File: config.mk
export PLATFORM = ihp-sg13g2
export DESIGN_NAME = mult_share_ctrl
export DESIGN_NICKNAME = d
export VERILOG_FILES = /design/src/rtl/mult_share_ctrl.sv
export SDC_FILE = /design/constraint.sdc
export NUM_CORES = 1
export LEC_CHECK = 0
export ABC_CLOCK_PERIOD_IN_PS = 1400
export BUFFER_PORTS_ARGS = -buffer_cell sg13g2_buf_2
export CORE_UTILIZATION = 40
export CTS_BUF_LIST = sg13g2_buf_16
export CTS_CLUSTER_DIAMETER = 120
export DETAILED_ROUTE_END_ITERATION = 6
export GPL_TIMING_DRIVEN = 0
export HOLD_SLACK_MARGIN = 0.02
export REMOVE_ABC_BUFFERS = 1
export SLEW_MARGIN = 20
export SYNTH_ARGS = -nofsm -noshare
export SYNTH_HDL_FRONTEND = slang
export SYNTH_SLANG_ARGS = --single-unit
File: constraint.sdc
create_clock -name clk -period 1.4 [get_ports clk]
set_input_delay 0.14 -clock clk [delete_from_list [all_inputs] [get_ports clk]]
set_output_delay 0.14 -clock clk [all_outputs]
set_load 0.005 [all_outputs]
File: src/rtl/mult_share_ctrl.sv
// mult_share_ctrl
// Shares one sequential shift-add multiplier between NREQ requesters.
// A round-robin arbiter picks one request in IDLE. The operands are latched.
// One partial product is added per cycle for WIDTH cycles. The product is then
// held on a valid/ready response channel together with the requester index.
//
// Ports:
//   clk           rising-edge clock
//   rst_n         asynchronous active-low reset
//   req_valid     per-requester request valid                  [NREQ]
//   req_ready     per-requester accept, one-hot or zero        [NREQ]
//   req_a/req_b   packed operands, slot i at [i*WIDTH +: WIDTH] [NREQ*WIDTH]
//   resp_valid    product available
//   resp_ready    consumer accepts product
//   resp_product  unsigned a*b                                 [2*WIDTH]
//   resp_id       index of the requester that owns the result  [ID_W]
//   busy          high whenever the controller is not idle
module mult_share_ctrl #(
  parameter int WIDTH = 3,
  parameter int NREQ  = 2,
  localparam int ID_W = (NREQ > 1) ? $clog2(NREQ) : 1
) (
  input  logic                  clk,
  input  logic                  rst_n,
  input  logic [NREQ-1:0]       req_valid,
  output logic [NREQ-1:0]       req_ready,
  input  logic [NREQ*WIDTH-1:0] req_a,
  input  logic [NREQ*WIDTH-1:0] req_b,
  output logic                  resp_valid,
  input  logic                  resp_ready,
  output logic [2*WIDTH-1:0]    resp_product,
  output logic [ID_W-1:0]       resp_id,
  output logic                  busy
);

  localparam int CNT_W = (WIDTH > 1) ? $clog2(WIDTH) : 1;

  typedef enum logic [1:0] {
    IDLE = 2'd0,
    MUL  = 2'd1,
    DONE = 2'd2
  } state_t;

  state_t               state;
  logic [ID_W-1:0]      rr_ptr;
  logic [ID_W-1:0]      id_r;
  logic [CNT_W-1:0]     cnt;
  logic [WIDTH-1:0]     a_r;
  logic [WIDTH-1:0]     b_r;
  logic [2*WIDTH-1:0]   acc;
  logic [2*WIDTH-1:0]   partial;
  logic                 grant_found;
  logic [ID_W-1:0]      grant_idx;
  logic [ID_W-1:0]      next_ptr;

  // Round-robin search starting at rr_ptr. The loop runs from the farthest
  // offset down to offset 0, so the last hit written is the nearest one.
  always_comb begin
    int idx;
    idx         = 0;
    grant_found = 1'b0;
    grant_idx   = '0;
    for (int k = NREQ - 1; k >= 0; k--) begin
      idx = int'(rr_ptr) + k;
      if (idx >= NREQ) idx = idx - NREQ;
      if (req_valid[idx]) begin
        grant_found = 1'b1;
        grant_idx   = ID_W'(idx);
      end
    end
  end

  // Only the granted slot sees ready, and only while idle.
  always_comb begin
    req_ready = '0;
    if (state == IDLE && grant_found) req_ready[grant_idx] = 1'b1;
  end

  // Shifted copy of A when the current multiplier bit is set. Everything is
  // zero-extended to the full product width, so no carry is ever lost.
  always_comb begin
    partial = '0;
    if (b_r[cnt]) partial = {{WIDTH{1'b0}}, a_r} << cnt;
  end

  // After serving id_r, the pointer moves to the slot after it, wrapping at NREQ.
  always_comb begin
    next_ptr = id_r + 1'b1;
    if (id_r == ID_W'(NREQ - 1)) next_ptr = '0;
  end

  assign resp_product = acc;
  assign resp_id      = id_r;

  // Controller FSM. resp_valid and busy are registered alongside the state so
  // that reset clears them immediately and they never glitch.
  always_ff @(posedge clk or negedge rst_n) begin
    if (!rst_n) begin
      state      <= IDLE;
      rr_ptr     <= '0;
      id_r       <= '0;
      cnt        <= '0;
      a_r        <= '0;
      b_r        <= '0;
      acc        <= '0;
      resp_valid <= 1'b0;
      busy       <= 1'b0;
    end else begin
      case (state)
        IDLE: begin
          if (grant_found) begin
            a_r   <= req_a[grant_idx*WIDTH +: WIDTH];
            b_r   <= req_b[grant_idx*WIDTH +: WIDTH];
            id_r  <= grant_idx;
            acc   <= '0;
            cnt   <= '0;
            busy  <= 1'b1;
            state <= MUL;
          end
        end
        MUL: begin
          acc <= acc + partial;
          cnt <= cnt + 1'b1;
          if (cnt == CNT_W'(WIDTH - 1)) begin
            resp_valid <= 1'b1;
            state      <= DONE;
          end
        end
        DONE: begin
          if (resp_ready) begin
            resp_valid <= 1'b0;
            busy       <= 1'b0;
            rr_ptr     <= next_ptr;
            state      <= IDLE;
          end
        end
        default: begin
          state      <= IDLE;
          resp_valid <= 1'b0;
          busy       <= 1'b0;
        end
      endcase
    end
  end

endmodule

==> flow_summary.toml <==
[worst_setup_path]
critPathKind = "reg2reg"
arrival_ns = 1.28
crit_required_ns = 1.41
worst-r2r-setup-slack_ns = 0.13
path_max_fanout = 6
end_kind = "register"
cp-start-kind = "register"

[sta]
worst_slack_ns = 0.134
slew_violations = 0
fin_crit_ns = 1.27
fanout_violations = 0
fmax_ghz = 0.790
hold_viol_final = 0
skew_ns = 0.00242
setup-violations-final = 0
min_period_over_period_pct = 90.4
rsz0062_at_grt = "false"
worstMarginPinSlew_ns = 0.354
slew_headroom_pct = 85.9

[pwr]
power_density_nw_per_um2 = 1020
power_leakage_nw = 178
max-vdd-ir-drop_mv = 10.5
p_total_mw = 2.83

[floorplanning]
ios = 28
core-area_um2 = 5340
die_h_um = 110
num_rows = 19
start_util_pct = 41.8
die_w_um = 110
tapCellCount = 0
die_area_um2 = 12000

[drt]
vias = 1133
drt.antenna.violating_nets = 0
drc_errors = 0
wl_per_cell_um = 22.2
routed_via_density = 5.96
drtIter0Drc = 101
drt-pass1-iter-count = 4
postRouteWirelength_um = 4210

[final_layout]
final_common_cell = "buf_2"
layout_common_cells = "buf_2 (28), nand2_1 (18), o21ai_1 (16)"
synthToLayoutAreaGrowth_pct = 24.2
fillers = 312
drive_above_1_share_pct = 23.2
utilization_pct = 51.9
antenna_cells = 0
multi_input_area_um2 = 1150
regArea_um2 = 989
fin_nets = 209
finish.instance_area_um2 = 2770

[synth]
synthCells = 150
synth_ff_type = "dfrbpq_1"
ys_seq_area_share_pct = 43.9
yosysWarnings = 1
avgSynthCellArea_um2 = 14.9
ys_seq_elements = 20
syn_area_um2 = 2230
synth_cell_type_count = 27

[placed_design]
io_buffers = 27
place.gp.congestion = 0.522
dp_hpwl_um = 3230
place_area_um2 = 2470
place_ws_ns = -0.128

[worst_hold_path]
hp-class = "in2async"

[job]
cap_violations = 0

[clock_tree]
cts_hold_buf = 0
cts_tree = "done"
clk_latency_ns = 0.13
cts.path.max_buffers = 2
cts_buffers = 5
cts.clk_slew.worst_paths_ns = 0.02
htreeDepth = 2
cts.sinks = 20
cts-root-buf = "buf_16"

[global_routing]
grt_max_degree = 9
antenna_found_initial = 0
grt_pass1_vias = 1191
grt_pass1_wl_um = 6960
track_usage_pct = 5.20
grt-ovfl-total = 0

[run_status]
outcome = "finished, final reports clean"
==> metrics by stage <==
step | instances | hold slack [ns] | setup TNS (ns)
2_1_floorplan | 144 | 0.237 | 0
3_3_place_gp | 171 | 0.281 | -0.236
3_5_place_dp | 178 | 0.288 | -0.217
4_1_cts | 186 | 0.183 | 0
5_1_grt | 190 | 0.185 | 0
6_report | 190 | 0.187 | 0
==> report_power, final <==
part	total [mW]	switching (mW)	internal, mW
registers	1.28	0.153	1.13
logic	0.848	0.445	0.403
clock network	0.704	0.185	0.519
==> metal layers <==
metal | vias up | wire, um | global-route usage [%]
Metal4 | 0 | 95 | 0
Metal1 | 612 | - | -
Metal2 | 504 | 2140 | 12.5
Metal5 | - | 0 | 0
Metal3 | 17 | 1980 | 8.70
==> worst max-delay path, cell delays in order (launching register included) <==
cell      delay, ns
dfrbpq_2       0.21
nor2_2         0.10
and3_1         0.16
a221oi_1       0.08
buf_2          0.12
buf_1          0.08
a221oi_1       0.17
nor2_2         0.08
a21oi_1        0.07
nand3b_1       0.08
==> cells in the mapped netlist, types with 4 or more instances <==
library cell  number  share of area [%]
a21o_1             4                2.3
a21oi_1            7                2.8
a22oi_1            7                3.4
and2_1             8                3.3
and3_1             4                2.3
dfrbpq_1          20                 44
inv_1              9                2.2
mux2_1             6                4.9
nand2_1           18                5.9
nand2b_1           4                1.6
nand3_1            4                1.6
nor2_1            13                4.2
nor2b_1            5                2.0
o21ai_1           16                6.5
==> flip-flops by register name (all words and copies together), names as in the netlist <==
| register | count |
|---|---|
| busy | 1 |
| a_r | 3 |
| rr_ptr | 1 |
| resp_id | 1 |
| resp_product | 6 |
| resp_valid | 1 |
| b_r | 3 |
| cnt | 2 |
| state | 2 |
==> cell families (layout without fill, tap and decap cells) <==
| group | Yosys count | in the layout | share of synthesized area (%) |
|---|---|---|---|
| buffers and inverters | 15 | 55 | 4.63 |
| XOR/XNOR | 4 | 4 | 2.60 |
| AO/OA/AOI/OAI | 38 | 38 | 17.6 |
| flip-flops | 20 | 20 | 43.9 |
| AND/OR/NAND/NOR | 67 | 67 | 26.3 |
| multiplexers | 6 | 6 | 4.88 |
==> final timing paths <==
kind / end / start / cells past startpoint
setup / recovery: resp_product[4] / cnt[1] / 9
hold / removal: state[1] / rst_n / 1
setup reg to reg: resp_product[4] / cnt[1] / 9
hold reg to reg: resp_valid / resp_valid / 2
max in group asynchronous: b_r[0] / rst_n / 3
min in group clk: b_r[1] / req_b[4] / 3
==> final cells by class <==
cell class | count | area share, %
Clock buffer | 5 | 8.18
Sequential cell | 20 | 35.7
Inverter | 9 | 1.77
Multi-Input combinational cell | 115 | 41.6
Timing Repair Buffer | 41 | 12.8
==> what timing repair did <==
action	4_1_cts	5_1_grt
gates resized for setup	0	6
setup buffers	3	4
gates cloned	0	0
endpoints found under the setup margin	4	3
pin swaps	1	3
Power figures use the tool's default switching activity.
